===== src/rtl/dmem_arbiter_if.sv =====
// Bundle of requester, memory and status signals around the data-memory arbiter.
// The arbiter connects through the slave modport; the environment uses master.
interface dmem_arbiter_if #(
    parameter int AW = 32,
    parameter int DW = 32
);
    logic          prio_mode;
    logic          p0_req;
    logic          p1_req;
    logic          p0_we;
    logic          p1_we;
    logic [AW-1:0] p0_addr;
    logic [AW-1:0] p1_addr;
    logic [DW-1:0] p0_wdata;
    logic [DW-1:0] p1_wdata;
    logic          p0_gnt;
    logic          p1_gnt;
    logic          p0_rvalid;
    logic          p1_rvalid;
    logic [DW-1:0] rdata;
    logic          mem_read;
    logic          mem_write;
    logic [AW-1:0] mem_addr;
    logic [DW-1:0] mem_wdata;
    logic [DW-1:0] mem_rdata;
    logic          busy;
    logic [15:0]   p0_gcnt;
    logic [15:0]   p1_gcnt;

    modport master (
        output prio_mode, p0_req, p1_req, p0_we, p1_we, p0_addr, p1_addr,
               p0_wdata, p1_wdata, mem_rdata,
        input  p0_gnt, p1_gnt, p0_rvalid, p1_rvalid, rdata, mem_read,
               mem_write, mem_addr, mem_wdata, busy, p0_gcnt, p1_gcnt
    );

    modport slave (
        input  prio_mode, p0_req, p1_req, p0_we, p1_we, p0_addr, p1_addr,
               p0_wdata, p1_wdata, mem_rdata,
        output p0_gnt, p1_gnt, p0_rvalid, p1_rvalid, rdata, mem_read,
               mem_write, mem_addr, mem_wdata, busy, p0_gcnt, p1_gcnt
    );
endinterface


===== src/rtl/dmem_arbiter.sv =====
// Two-port data-memory arbiter: each access takes one ACCESS cycle after an IDLE sample,
// read data is registered and returned one cycle later with a per-port rvalid pulse.
//
// state  | meaning
// IDLE   | sample requests; latch winner and its command when any req is high
// ACCESS | drive memory strobes and the winner's gnt for exactly one cycle
module dmem_arbiter #(
    parameter int AW = 32,
    parameter int DW = 32
) (
    input  logic          clk,
    input  logic          reset,
    dmem_arbiter_if.slave bus
);
    typedef enum logic {
        IDLE   = 1'b0,
        ACCESS = 1'b1
    } state_t;

    state_t        state_q;
    state_t        state_d;
    logic          start;
    logic          win_d;
    // last_q doubles as the winner of the access in flight: 0 = port 0, 1 = port 1
    logic          last_q;
    logic          we_q;
    logic [AW-1:0] addr_q;
    logic [DW-1:0] wdata_q;
    logic [DW-1:0] rdata_q;
    logic          rvalid0_q;
    logic          rvalid1_q;
    logic [15:0]   gcnt0_q;
    logic [15:0]   gcnt1_q;

    always_ff @(posedge clk or posedge reset) begin
        if (reset) begin
            state_q <= IDLE;
        end else begin
            state_q <= state_d;
        end
    end

    always_comb begin
        state_d = state_q;
        case (state_q)
            IDLE:    if (bus.p0_req || bus.p1_req) state_d = ACCESS;
            ACCESS:  state_d = IDLE;
            default: state_d = IDLE;
        endcase
    end

    always_comb begin
        bus.busy      = (state_q == ACCESS);
        bus.p0_gnt    = (state_q == ACCESS) && !last_q;
        bus.p1_gnt    = (state_q == ACCESS) && last_q;
        bus.mem_read  = (state_q == ACCESS) && !we_q;
        bus.mem_write = (state_q == ACCESS) && we_q;
    end

    assign start = (state_q == IDLE) && (bus.p0_req || bus.p1_req);

    // Under contention in round-robin mode the port that was not granted last wins.
    always_comb begin
        win_d = 1'b0;
        if (bus.p0_req && bus.p1_req) begin
            win_d = bus.prio_mode ? 1'b0 : ~last_q;
        end else if (bus.p1_req) begin
            win_d = 1'b1;
        end
    end

    always_ff @(posedge clk or posedge reset) begin
        if (reset) begin
            last_q    <= 1'b1;
            we_q      <= 1'b0;
            addr_q    <= '0;
            wdata_q   <= '0;
            rdata_q   <= '0;
            rvalid0_q <= 1'b0;
            rvalid1_q <= 1'b0;
            gcnt0_q   <= '0;
            gcnt1_q   <= '0;
        end else begin
            rvalid0_q <= (state_q == ACCESS) && !we_q && !last_q;
            rvalid1_q <= (state_q == ACCESS) && !we_q && last_q;
            if ((state_q == ACCESS) && !we_q) begin
                rdata_q <= bus.mem_rdata;
            end
            if (start) begin
                last_q  <= win_d;
                we_q    <= win_d ? bus.p1_we    : bus.p0_we;
                addr_q  <= win_d ? bus.p1_addr  : bus.p0_addr;
                wdata_q <= win_d ? bus.p1_wdata : bus.p0_wdata;
                if (!win_d && (gcnt0_q != 16'hFFFF)) begin
                    gcnt0_q <= gcnt0_q + 16'd1;
                end
                if (win_d && (gcnt1_q != 16'hFFFF)) begin
                    gcnt1_q <= gcnt1_q + 16'd1;
                end
            end
        end
    end

    assign bus.mem_addr  = addr_q;
    assign bus.mem_wdata = wdata_q;
    assign bus.rdata     = rdata_q;
    assign bus.p0_rvalid = rvalid0_q;
    assign bus.p1_rvalid = rvalid1_q;
    assign bus.p0_gcnt   = gcnt0_q;
    assign bus.p1_gcnt   = gcnt1_q;
endmodule

===== src/flat_wrapper.sv =====
// flat-port wrapper written by rule: the top's interface ports become plain ports
module dmem_arbiter_flat 
#(
    parameter int AW = 32,
    parameter int DW = 32
)
  (clk, reset, bus_prio_mode, bus_p0_req, bus_p1_req, bus_p0_we, bus_p1_we, bus_p0_addr, bus_p1_addr, bus_p0_wdata, bus_p1_wdata, bus_mem_rdata, bus_p0_gnt, bus_p1_gnt, bus_p0_rvalid, bus_p1_rvalid, bus_rdata, bus_mem_read, bus_mem_write, bus_mem_addr, bus_mem_wdata, bus_busy, bus_p0_gcnt, bus_p1_gcnt);
  dmem_arbiter_if #(.AW(AW), .DW(DW)) bus_i ();
  input  logic clk;
  input  logic reset;
  input wire logic [$bits(bus_i.prio_mode)-1:0] bus_prio_mode;
  input wire logic [$bits(bus_i.p0_req)-1:0] bus_p0_req;
  input wire logic [$bits(bus_i.p1_req)-1:0] bus_p1_req;
  input wire logic [$bits(bus_i.p0_we)-1:0] bus_p0_we;
  input wire logic [$bits(bus_i.p1_we)-1:0] bus_p1_we;
  input wire logic [$bits(bus_i.p0_addr)-1:0] bus_p0_addr;
  input wire logic [$bits(bus_i.p1_addr)-1:0] bus_p1_addr;
  input wire logic [$bits(bus_i.p0_wdata)-1:0] bus_p0_wdata;
  input wire logic [$bits(bus_i.p1_wdata)-1:0] bus_p1_wdata;
  input wire logic [$bits(bus_i.mem_rdata)-1:0] bus_mem_rdata;
  output wire logic [$bits(bus_i.p0_gnt)-1:0] bus_p0_gnt;
  output wire logic [$bits(bus_i.p1_gnt)-1:0] bus_p1_gnt;
  output wire logic [$bits(bus_i.p0_rvalid)-1:0] bus_p0_rvalid;
  output wire logic [$bits(bus_i.p1_rvalid)-1:0] bus_p1_rvalid;
  output wire logic [$bits(bus_i.rdata)-1:0] bus_rdata;
  output wire logic [$bits(bus_i.mem_read)-1:0] bus_mem_read;
  output wire logic [$bits(bus_i.mem_write)-1:0] bus_mem_write;
  output wire logic [$bits(bus_i.mem_addr)-1:0] bus_mem_addr;
  output wire logic [$bits(bus_i.mem_wdata)-1:0] bus_mem_wdata;
  output wire logic [$bits(bus_i.busy)-1:0] bus_busy;
  output wire logic [$bits(bus_i.p0_gcnt)-1:0] bus_p0_gcnt;
  output wire logic [$bits(bus_i.p1_gcnt)-1:0] bus_p1_gcnt;
  assign bus_i.prio_mode = bus_prio_mode;
  assign bus_i.p0_req = bus_p0_req;
  assign bus_i.p1_req = bus_p1_req;
  assign bus_i.p0_we = bus_p0_we;
  assign bus_i.p1_we = bus_p1_we;
  assign bus_i.p0_addr = bus_p0_addr;
  assign bus_i.p1_addr = bus_p1_addr;
  assign bus_i.p0_wdata = bus_p0_wdata;
  assign bus_i.p1_wdata = bus_p1_wdata;
  assign bus_i.mem_rdata = bus_mem_rdata;
  assign bus_p0_gnt = bus_i.p0_gnt;
  assign bus_p1_gnt = bus_i.p1_gnt;
  assign bus_p0_rvalid = bus_i.p0_rvalid;
  assign bus_p1_rvalid = bus_i.p1_rvalid;
  assign bus_rdata = bus_i.rdata;
  assign bus_mem_read = bus_i.mem_read;
  assign bus_mem_write = bus_i.mem_write;
  assign bus_mem_addr = bus_i.mem_addr;
  assign bus_mem_wdata = bus_i.mem_wdata;
  assign bus_busy = bus_i.busy;
  assign bus_p0_gcnt = bus_i.p0_gcnt;
  assign bus_p1_gcnt = bus_i.p1_gcnt;
  dmem_arbiter #(.AW(AW), .DW(DW)) u_core (.clk(clk), .reset(reset), .bus(bus_i));
endmodule

===== config.mk =====
export PLATFORM = asap7
export DESIGN_NAME = dmem_arbiter_flat
export DESIGN_NICKNAME = d
export VERILOG_FILES = /design/src/rtl/dmem_arbiter_if.sv /design/src/rtl/dmem_arbiter.sv /design/src/flat_wrapper.sv
export SDC_FILE = /design/constraint.sdc
export NUM_CORES = 1
export LEC_CHECK = 0
export ABC_AREA = 1
export BUFFER_PORTS_ARGS = -buffer_cell BUFx2_ASAP7_75t_R
export CORE_ASPECT_RATIO = 1.75
export CORE_MARGIN = 0.75
export CORE_UTILIZATION = 56
export CORNER = BC
export CTS_CLUSTER_SIZE = 40
export DETAILED_ROUTE_END_ITERATION = 7
export PLACE_DENSITY = 0.88
export SYNTH_ARGS = -nofsm -noshare
export SYNTH_HDL_FRONTEND = slang
export SYNTH_SLANG_ARGS = --single-unit

===== constraint.sdc =====
# times in ps, capacitances in fF
create_clock -name clk -period 1010 [get_ports clk]
set_input_delay 303 -clock clk [delete_from_list [all_inputs] [get_ports clk]]
set_output_delay 303 -clock clk [all_outputs]
set_load 1 [all_outputs]

==> run metrics, run 1 <==
DRT antenna net count 0; hold path endpoint u_core.bus.p0_gcnt[15]$_DFFE_PP0P_; DR iter-0 viols 217; number of port buffers 301; hold slack 38.8 ps; Reg power frac 0.351; Sw Pwr 252 uW; die height 20.2 um; Tmin final 592 ps; H-Tree Depth 4; flops & latches, synth 133; row count 68; Die W 12.2 um; Reg-to-Reg Start u_core.bus.busy$_DFF_PP0_; vias in the first global route 8580; most frequent cells in the layout 303 x BUFx2, 206 x INVx1, 133 x DFFASRHQNx1, 133 x TIEHIx1, 101 x NAND2x1; largest net degree at the start of global routing 69; mapped cell area 111 um^2; library cells used by synthesis 26; R2R Path End u_core.bus.mem_addr[4]$_DFFE_PP0P_; clk slew on worst S/H paths 11 ps; status complete, no violations; synthesized area per cell 0.133 um^2; M3 wire length 1.37 mm; Worst-Skew Late Latency 62 ps; Core Region 195 um^2; Initial Util 0.571; P_leak 69.2 nW; Least-Margin Pin Slew 295 ps; post-DP HPWL 1.98 mm; GR Util All Layers 0.127; area leader, netlist DFFASRHQNx1; Arrival @ worst endpoint 635 ps; DR WL M4 278 um; Finished Layout Cells 1394; # diodes 0; Routed WL 2.55 mm; max-slew violations 0; reg2reg path depth 3; internal power 534 uW; Warnings, synthesis 1; die area 245 um^2; Post-CTS Setup Bufs 0; Clk pwr share 0.301; Final GP Congestion 0.574; Power Dens Cells 5390 nW/um^2; share of post-route cells with drive strength above 1 0.367; Worst Path Max Fanout 68; # fillers 984; grt ovf 0; Placed Area 140 um^2; Critical Path Start bus_p1_req; Synth top area share 0.452; max-cap viol count 0; Peak Freq 1690 MHz; Worst EP required 1053 ps; vias 8561; CTS tree done; Max transition margin 0.0768; Hold Vio Cnt, Final 0; WL M2 727 um; DRC Markers 0; sequential area share after synthesis 0.452; first-pass GRT wire length 4.04 mm; Hold Path Cell Cnt 1; average wire per cell in the routed design 1.83 um; fin nets 1412; Logic pwr share 0.348; Non-Filler Cell Area, Final 146 um^2; commonest non-fill, non-tap cell in the layout BUFx2; launch point of the worst hold path u_core.bus.p0_gcnt[15]$_DFFE_PP0P_; period utilisation layout 0.586; CTS Buffer Depth 2; clk_skew 3.49 ps; Synth Instances 835; Worst setup EP type flip-flop; total CTS buffers 17; IO Count 302; Setup TNS Final 0 ps; CTS hold repair buffers 0; clk sinks 133; Switching Share 0.321; worst setup path class in2reg; Area Growth Syn to Fin 30.8%; TritonRoute pass-1 iters 2; Root Buffer Master BUFx4; count of cells resized by post-cts repair 0; r2r setup slk 609 ps; DR vias/cell 6.14; worst hold path type reg2reg; IR drop worst, VDD 3.60 mV; CP Launch Type primary input; Final setup violation count 0; placed cells 1362; largest cells by area after synthesis DFFASRHQNx1 45%, INVx1 8.1%, NAND2x1 7.9%, AO22x1 7.5%, OA21x2 6.0%; RSZ-0062 raised after global routing no
[synthesized netlist by cell type, drive strengths merged]
| master | n |
|---|---|
| XNOR2 | 1 |
| NAND2 | 120 |
| AO22 | 64 |
| AND2 | 6 |
| AO21 | 33 |
| AND3 | 36 |
| TIEHI | 1 |
| XOR2 | 23 |
| NAND3 | 6 |
| NOR3 | 7 |
| BUF | 45 |
| NOR2 | 48 |
| INV | 211 |
| DFFASRHQN | 133 |
| OA21 | 66 |
| AOI22 | 1 |
| OR4 | 1 |
| AOI21 | 8 |
| OAI21 | 25 |
[how the worst max path moves through the flow]
stage | to | slack [ps] | cells after the start
floorplan | u_core.last_q$_DFFE_PP1P_ | 361 | 1
global placement | u_core.bus.mem_addr[10]$_DFFE_PP0P_ | 383 | 4
detailed placement | u_core.bus.mem_wdata[31]$_DFFE_PP0P_ | 386 | 4
CTS | bus_mem_read | 432 | 3
global route | u_core.bus.mem_addr[14]$_DFFE_PP0P_ | 421 | 4
finish | u_core.bus.mem_addr[4]$_DFFE_PP0P_ | 418 | 4
[power by group through the flow]
stage	registers (mW)	logic, mW	clock network (mW)
finish	0.276	0.273	0.237
global route	0.278	0.286	0.244
CTS	0.276	0.273	0.238
detailed placement	0.279	0.272	0
global placement	0.278	0.269	0
floorplan	0.270	0.192	0
[through the flow]
stage	util	power [mW]	setup slack, ps
6_report	0.746	0.786	418
4_1_cts	0.746	0.787	432
3_3_place_gp	0.714	0.547	383
2_1_floorplan	-	0.462	361
5_1_grt	0.746	0.809	421
3_5_place_dp	0.716	0.551	386
[final cells by class]
type	instances	area, um^2	share of cell area
Inverter	211	9.32	0.0639
Tie cell	133	5.82	0.0399
Timing Repair Buffer	304	22.4	0.154
Sequential cell	133	50.4	0.346
Tap cell	136	3.97	0.0272
Clock inverter	3	0.248	0.00170
Multi-Input combinational cell	445	47.9	0.328
Clock buffer	29	5.67	0.0389
[worst max-delay path, cell delays in order]
cell	delay, ps
BUFx2	12
OA21x2	67
INVx1	166
AO22x1	45
[layer usage]
metal	part of all wire	GRT usage	vias up
M7	0	0	-
M6	0	0	0
M5	0.069	0.0520	0
M4	0.11	0.0560	193
M3	0.54	0.280	622
M2	0.29	0.233	4487
M1	-	-	3259
[sequential cells by signal, indices dropped and copies added (netlist names)]
register,count
u_core.bus.busy,1
u_core.bus.mem_addr,32
u_core.bus.mem_wdata,32
u_core.bus.p0_gcnt,16
u_core.bus.p0_rvalid,1
u_core.bus.p1_gcnt,16
u_core.bus.p1_rvalid,1
u_core.bus.rdata,32
u_core.last_q,1
u_core.we_q,1
[cell families after synthesis]
logic type	share of synthesized area
buffers and inverters	0.118
other	0.000392
DFF	0.452
and+or+nand+nor	0.197
AOI/OAI and AO/OA	0.198
xor gates and xnor gates	0.0345
No activity file was read; power rests on OpenSTA's default activity.
==> run 2: changes to the inputs <==
--- a/config.mk
+++ b/config.mk
@@ -9,11 +9,11 @@
 export BUFFER_PORTS_ARGS = -buffer_cell BUFx2_ASAP7_75t_R
 export CORE_ASPECT_RATIO = 1.75
 export CORE_MARGIN = 0.75
-export CORE_UTILIZATION = 56
+export CORE_UTILIZATION = 52
 export CORNER = BC
 export CTS_CLUSTER_SIZE = 40
 export DETAILED_ROUTE_END_ITERATION = 7
-export PLACE_DENSITY = 0.88
+export PLACE_DENSITY = 0.82
 export SYNTH_ARGS = -nofsm -noshare
 export SYNTH_HDL_FRONTEND = slang
 export SYNTH_SLANG_ARGS = --single-unit
==> constraint.sdc (replaced) <==
# times in ps, capacitances in fF
create_clock -name clk -period 560 [get_ports clk]
set_input_delay 168 -clock clk [delete_from_list [all_inputs] [get_ports clk]]
set_output_delay 168 -clock clk [all_outputs]
set_load 1 [all_outputs]
==> run 2 against run 1 <==
- first-iteration DRC count decreased by 40%
- cell area increased by 0.14%
- register-to-register slack got worse by 360 ps
- core utilization decreased by 5.5 points
- critical path type is now reg2out
==> run metrics, run 2 (synthesis results as in run 1) <==
Post-CTS Setup Bufs 0 (unchanged); Power Dens Cells 9470 nW/um^2 (+76%); Worst path slowest cell DFFASRHQNx1; CTS hold repair buffers 0 (unchanged); post-DP HPWL 1.98 mm (about the same); Worst EP required 392 ps (-661 ps); IO Count 302 (unchanged); commonest non-fill, non-tap cell in the layout BUFx2; DRC Markers 0 (unchanged); clk slew on worst S/H paths 12 ps (about the same); Layout Utilization 0.691 (-0.0551); Tmin final 374 ps; Worst Path Max Fanout 11 (-84%); count of cells resized by post-cts repair 0 (unchanged); DR iter-0 viols 130 (-40%); Critical Path Start u_core.bus.busy$_DFF_PP0_; worst hold path type reg2reg; Max transition margin 0.222 (+0.145); worst setup path class reg2out; Initial Util 0.528 (-0.0429); DR vias/cell 6.08 (-0.95%); first-pass GRT wire length 4.01 mm (-0.67%); Reg-to-Reg Start u_core.bus.busy$_DFF_PP0_; total CTS buffers 17 (unchanged); CTS Buffer Depth 2 (unchanged); H-Tree Depth 4 (unchanged); reg2reg path depth 5 (+2); die height 20.9 um (+3.5%); share of post-route cells with drive strength above 1 0.371 (+0.00400); TritonRoute pass-1 iters 3 (+1); Die W 12.6 um (+3.3%); number of port buffers 301 (unchanged); Area Growth Syn to Fin 30.9%; clk sinks 133 (unchanged); Placed Area 141 um^2 (+0.54%); most frequent cells in the layout 302 x BUFx2, 206 x INVx1, 133 x DFFASRHQNx1, 133 x TIEHIx1, 101 x NAND2x1; launch point of the worst hold path u_core.bus.p0_gcnt[15]$_DFFE_PP0P_; hold slack 37.4 ps (-1.44 ps); max-cap viol count 0 (unchanged); period utilisation layout 0.668; row count 71 (+4.4%); Core Region 211 um^2 (+8.1%); Routed WL 2.53 mm (-0.51%); die area 262 um^2 (+6.9%); Arrival @ worst endpoint 206 ps (-429 ps); CTS tree done; Non-Filler Cell Area, Final 146 um^2 (+0.14%); status complete, no violations; grt ovf 0 (unchanged); RSZ-0062 raised after global routing no; largest net degree at the start of global routing 74 (+7.2%); Hold Vio Cnt, Final 0 (unchanged); P_leak 69.0 nW (-0.29%); critical path, cell by cell INVx1, AND2x2, BUFx2; Final GP Congestion 0.582 (+1.3%); average wire per cell in the routed design 1.80 um (-1.5%); clk_skew 3.90 ps (+0.409 ps); Least-Margin Pin Slew 249 ps (-46.5 ps); CP Launch Type flip-flop; IR drop worst, VDD 5.50 mV (+53%); GR Util All Layers 0.118 (-0.00989); # diodes 0 (unchanged); Root Buffer Master BUFx4; Peak Freq 2670 MHz; DRT antenna net count 0 (unchanged); Worst setup EP type primary output; Final setup violation count 0 (unchanged); Setup TNS Final 0 ps (unchanged); Worst-Skew Late Latency 62 ps (about the same); fin nets 1420 (+0.57%); vias in the first global route 8411 (-2.0%); vias 8565 (+0.047%); Hold Path Cell Cnt 1 (unchanged); Worst path max stage delay 61 ps (-106 ps); max-slew violations 0 (unchanged)
run 2: changes by cell type in the layout (fill, tap and decap cells not counted):
cell | previous run | this run
INVx4 | 2 | 3
BUFx2 | 303 | 302
BUFx3 | 2 | 9
BUFx16f | 1 | 0
BUFx6f | 0 | 2
INVx5 | 0 | 2
BUFx12 | 7 | 5
INVx3 | 2 | 5
BUFx8 | 3 | 0
run 2: power by group:
group          internal, mW  switching (mW)
registers             0.434          0.0560
clock network         0.239           0.155
logic                 0.243           0.254
total                 0.917           0.465
run 2: metal layers:
metal  vias to the layer above  track usage  wire, um
M1                        3275            -         -
M2                        4475        0.213       751
M3                         616        0.263      1350
M4                         197       0.0426       238
M5                           2       0.0535       188
M6                           0            0         0
M7                           -            0         0
run 2: through the flow:
stage | instances | worst slack (ps) | power, mW
2_1_floorplan | 967 | 46.0 | 0.833
3_3_place_gp | 1376 | 172 | 0.988
3_5_place_dp | 1376 | 166 | 0.992
4_1_cts | 1408 | 185 | 1.39
5_1_grt | 1408 | 178 | 1.42
6_report | 1408 | 186 | 1.38
run 2: path summary, 6_finish.rpt:
path / endpoint / slack, ps
max in group asynchronous: u_core.bus.mem_wdata[13]$_DFFE_PP0P_ / 308
min: u_core.bus.p0_gcnt[15]$_DFFE_PP0P_ / 37
min reg2reg: u_core.bus.p0_gcnt[15]$_DFFE_PP0P_ / 37
max reg2reg: u_core.bus.p1_gcnt[0]$_DFFE_PP0P_ / 244
max: bus_mem_read / 186
min in group asynchronous: u_core.bus.p0_gcnt[9]$_DFFE_PP0P_ / 140
run 2: worst max-delay path, delay by kind of cell (launching register included):
kind	cells	cell delay (ps)
simple gates	1	28
buf+inv	2	51
flops	1	61
run 2: final cells by class:
type	instances	area, um^2
multi-input cells	445	47.9
clock buffers	23	4.61
tie cells	133	5.82
repair buffers	312	23.0
fillers	1121	65.2
clock inverters	9	0.758
inverters	211	9.32
well taps	142	4.14
flip-flops and latches	133	50.4
==> run 3: changes to the inputs <==
--- a/config.mk
+++ b/config.mk
@@ -5,15 +5,15 @@
 export SDC_FILE = /design/constraint.sdc
 export NUM_CORES = 1
 export LEC_CHECK = 0
-export ABC_AREA = 1
+export ABC_AREA = 0
 export BUFFER_PORTS_ARGS = -buffer_cell BUFx2_ASAP7_75t_R
 export CORE_ASPECT_RATIO = 1.75
 export CORE_MARGIN = 0.75
-export CORE_UTILIZATION = 52
+export CORE_UTILIZATION = 46
 export CORNER = BC
 export CTS_CLUSTER_SIZE = 40
 export DETAILED_ROUTE_END_ITERATION = 7
-export PLACE_DENSITY = 0.82
+export PLACE_DENSITY = 0.79
 export SYNTH_ARGS = -nofsm -noshare
 export SYNTH_HDL_FRONTEND = slang
 export SYNTH_SLANG_ARGS = --single-unit
==> constraint.sdc (replaced) <==
# times in ps, capacitances in fF
create_clock -name clk -period 305 [get_ports clk]
set_input_delay 91.5 -clock clk [delete_from_list [all_inputs] [get_ports clk]]
set_output_delay 91.5 -clock clk [all_outputs]
set_load 1 [all_outputs]
==> run 3 against run 2 <==
- wire length is 8.3% lower
- sequential share of layout area is 2.4 points higher
- largest cell class unchanged
- synthesized cell count is 12% lower
==> run metrics, run 3 <==
Worst Path Max Fanout 10 (-1); internal power 1.82 mW (+99%); IR drop worst, VDD 11.0 mV (+99%); CTS tree done; Worst EP required 214 ps (-179 ps); area leader, netlist DFFASRHQNx1; Tmin final 282 ps; status complete, no violations; Root Buffer Master BUFx4; fin nets 1324 (-6.8%); Final setup violation count 0 (unchanged); period utilisation layout 0.923; IO Count 302 (unchanged); Critical Path Start u_core.bus.busy$_DFF_PP0_; CP Launch Type flip-flop; Initial Util 0.464 (-0.0639); Reg-to-Reg Start u_core.last_q$_DFFE_PP1P_; Hold Vio Cnt, Final 0 (unchanged); Warnings, synthesis 1 (unchanged); Least-Margin Pin Slew 124 ps (-125 ps); Worst path max stage delay 61 ps (about the same); placed cells 1282 (-6.8%); synthesized area per cell 0.137 um^2 (+2.4%); P_leak 65.8 nW (-4.6%); hold slack 39.5 ps (+2.11 ps); critical path, cell by cell INVx2, NAND2x1, INVx1, BUFx2; sequential area share after synthesis 0.503 (+0.0502); H-Tree Depth 4 (unchanged); share of post-route cells with drive strength above 1 0.410 (+0.0390); Setup TNS Final 0 ps (unchanged); CTS Buffer Depth 2 (unchanged); largest cells by area after synthesis DFFASRHQNx1 50%, INVx1 8.9%, AOI21x1 7.6%, OA211x2 7.6%, NAND2x1 6.1%; Peak Freq 3550 MHz; Synth Instances 734 (-12%); TritonRoute pass-1 iters 4 (+1); number of port buffers 301 (unchanged); vias 7831 (-8.6%); clk_skew 3.86 ps (-0.0404 ps); Reg power frac 0.374 (+0.019); Worst path slowest cell DFFASRHQNx1; mapped cell area 100 um^2 (-10%); worst hold path type reg2reg; Placed Area 131 um^2 (-7.0%); Arrival @ worst endpoint 190 ps (-16 ps); largest net degree at the start of global routing 67 (-9.5%); Non-Filler Cell Area, Final 137 um^2 (-6.4%); Routed WL 2.32 mm (-8.3%); Worst setup EP type primary output; GR Util All Layers 0.109 (-0.00876); library cells used by synthesis 27 (+3.8%); Synth top area share 0.503 (+0.0502); DRC Markers 0 (unchanged); RSZ-0062 raised after global routing no; die height 21.0 um (+0.81%); Post-CTS Setup Bufs 0 (unchanged); post-DP HPWL 1.81 mm (-8.6%); max-slew violations 0 (unchanged); Max transition margin 0.613 (+0.391); most frequent cells in the layout 304 x BUFx2, 201 x INVx1, 133 x DFFASRHQNx1, 133 x TIEHIx1, 69 x NAND2x1; Area Growth Syn to Fin 36.2%; Sw Pwr 783 uW (+68%); # diodes 0 (unchanged); M3 wire length 1.20 mm (-11%); top post-synthesis cells by count 203 x INVx1, 133 x DFFASRHQNx1, 70 x NAND2x1, 65 x AOI21x1, 65 x OA211x2; commonest non-fill, non-tap cell in the layout BUFx2; Worst-Skew Late Latency 62 ps (about the same); die area 266 um^2 (+1.6%); post-synthesis async set-or-reset flop share 1.00 (unchanged); DRT antenna net count 0 (unchanged); worst setup path class reg2out; clk sinks 133 (unchanged); CTS hold repair buffers 0 (unchanged); launch point of the worst hold path u_core.bus.mem_wdata[25]$_DFFE_PP0P_; first-pass GRT wire length 3.70 mm (-7.7%); clk slew on worst S/H paths 11 ps (about the same); grt ovf 0 (unchanged); Finished Layout Cells 1314 (-6.7%); average wire per cell in the routed design 1.77 um (-1.7%); count of cells resized by post-cts repair 0 (unchanged); DR iter-0 viols 155 (+19%); total CTS buffers 17 (unchanged); Final GP Congestion 0.560 (-3.8%); top_reg_cell synth DFFASRHQNx1; Total Power 2.61 mW (+89%); vias in the first global route 7747 (-7.9%); Clk pwr share 0.300 (+0.014); DR WL M4 222 um (-6.7%); Core Region 216 um^2 (+2.4%); flops & latches, synth 133 (unchanged); most frequent cell after synthesis INVx1; max-cap viol count 0 (unchanged); Logic pwr share 0.326 (-0.034); Power Dens Cells 19100 nW/um^2 (+100%); DR vias/cell 5.96 (-2.0%); Switching Share 0.301 (-0.0360); WL M2 730 um (-2.8%); Die W 12.7 um (+0.76%); row count 72 (+1.4%); # fillers 1170 (+4.4%)
[run 3: through the flow]
stage           util  setup slack (ps)
2_1_floorplan      -              37.9
3_3_place_gp   0.605              47.5
3_5_place_dp   0.605              45.8
4_1_cts        0.632              4.47
5_1_grt        0.632              12.1
6_report       0.632              23.4
[run 3: routing by layer]
layer	global-route usage	part of all wire	up-vias
M7	0	0	-
M6	0	0	0
M1	-	-	3009
M3	0.231	0.52	526
M5	0.0539	0.073	0
M2	0.206	0.31	4129
M4	0.0440	0.096	167
[run 3: power by group through the flow]
stage	logic [mW]	registers, mW	clock network (mW)
2_1_floorplan	0.563	0.969	0
3_5_place_dp	0.852	0.987	0
3_3_place_gp	0.844	0.985	0
5_1_grt	0.892	0.986	0.812
4_1_cts	0.854	0.975	0.792
6_report	0.848	0.974	0.783
[run 3: cells by family after synthesis]
group	synth area share
flops	0.503
other cells	0.000436
buf+inv	0.118
xor+xnor	0.0371
compound gates	0.228
simple gates	0.114
[run 3: worst max-delay path: cells and delay by family, from the launching register on]
family | cells | cell delay, ps
flip-flops | 1 | 61
buffers and inverters | 3 | 47
AND/OR/NAND/NOR | 1 | 19
[run 3: cell type report]
cell class	count	area [um^2]	area share
Multi-Input combinational cell	356	38.0	0.278
Timing Repair Buffer	313	23.3	0.171
Clock buffer	29	5.63	0.0412
Clock inverter	3	0.248	0.00181
Tie cell	133	5.82	0.0426
Inverter	203	8.92	0.0653
Tap cell	144	4.20	0.0307
Sequential cell	133	50.4	0.369
[run 3: worst paths after layout]
check                      cells after the start                              endpoint  slack, ps
max reg2reg                                    6   u_core.bus.mem_wdata[9]$_DFFE_PP0P_         60
max in group asynchronous                      3    u_core.bus.mem_addr[0]$_DFFE_PP0P_        174
min                                            1  u_core.bus.mem_wdata[25]$_DFFE_PP0P_         39
min reg2reg                                    1  u_core.bus.mem_wdata[25]$_DFFE_PP0P_         39
min in group asynchronous                      2     u_core.bus.p0_gcnt[7]$_DFFE_PP0P_         50
max                                            4                          bus_mem_read         23
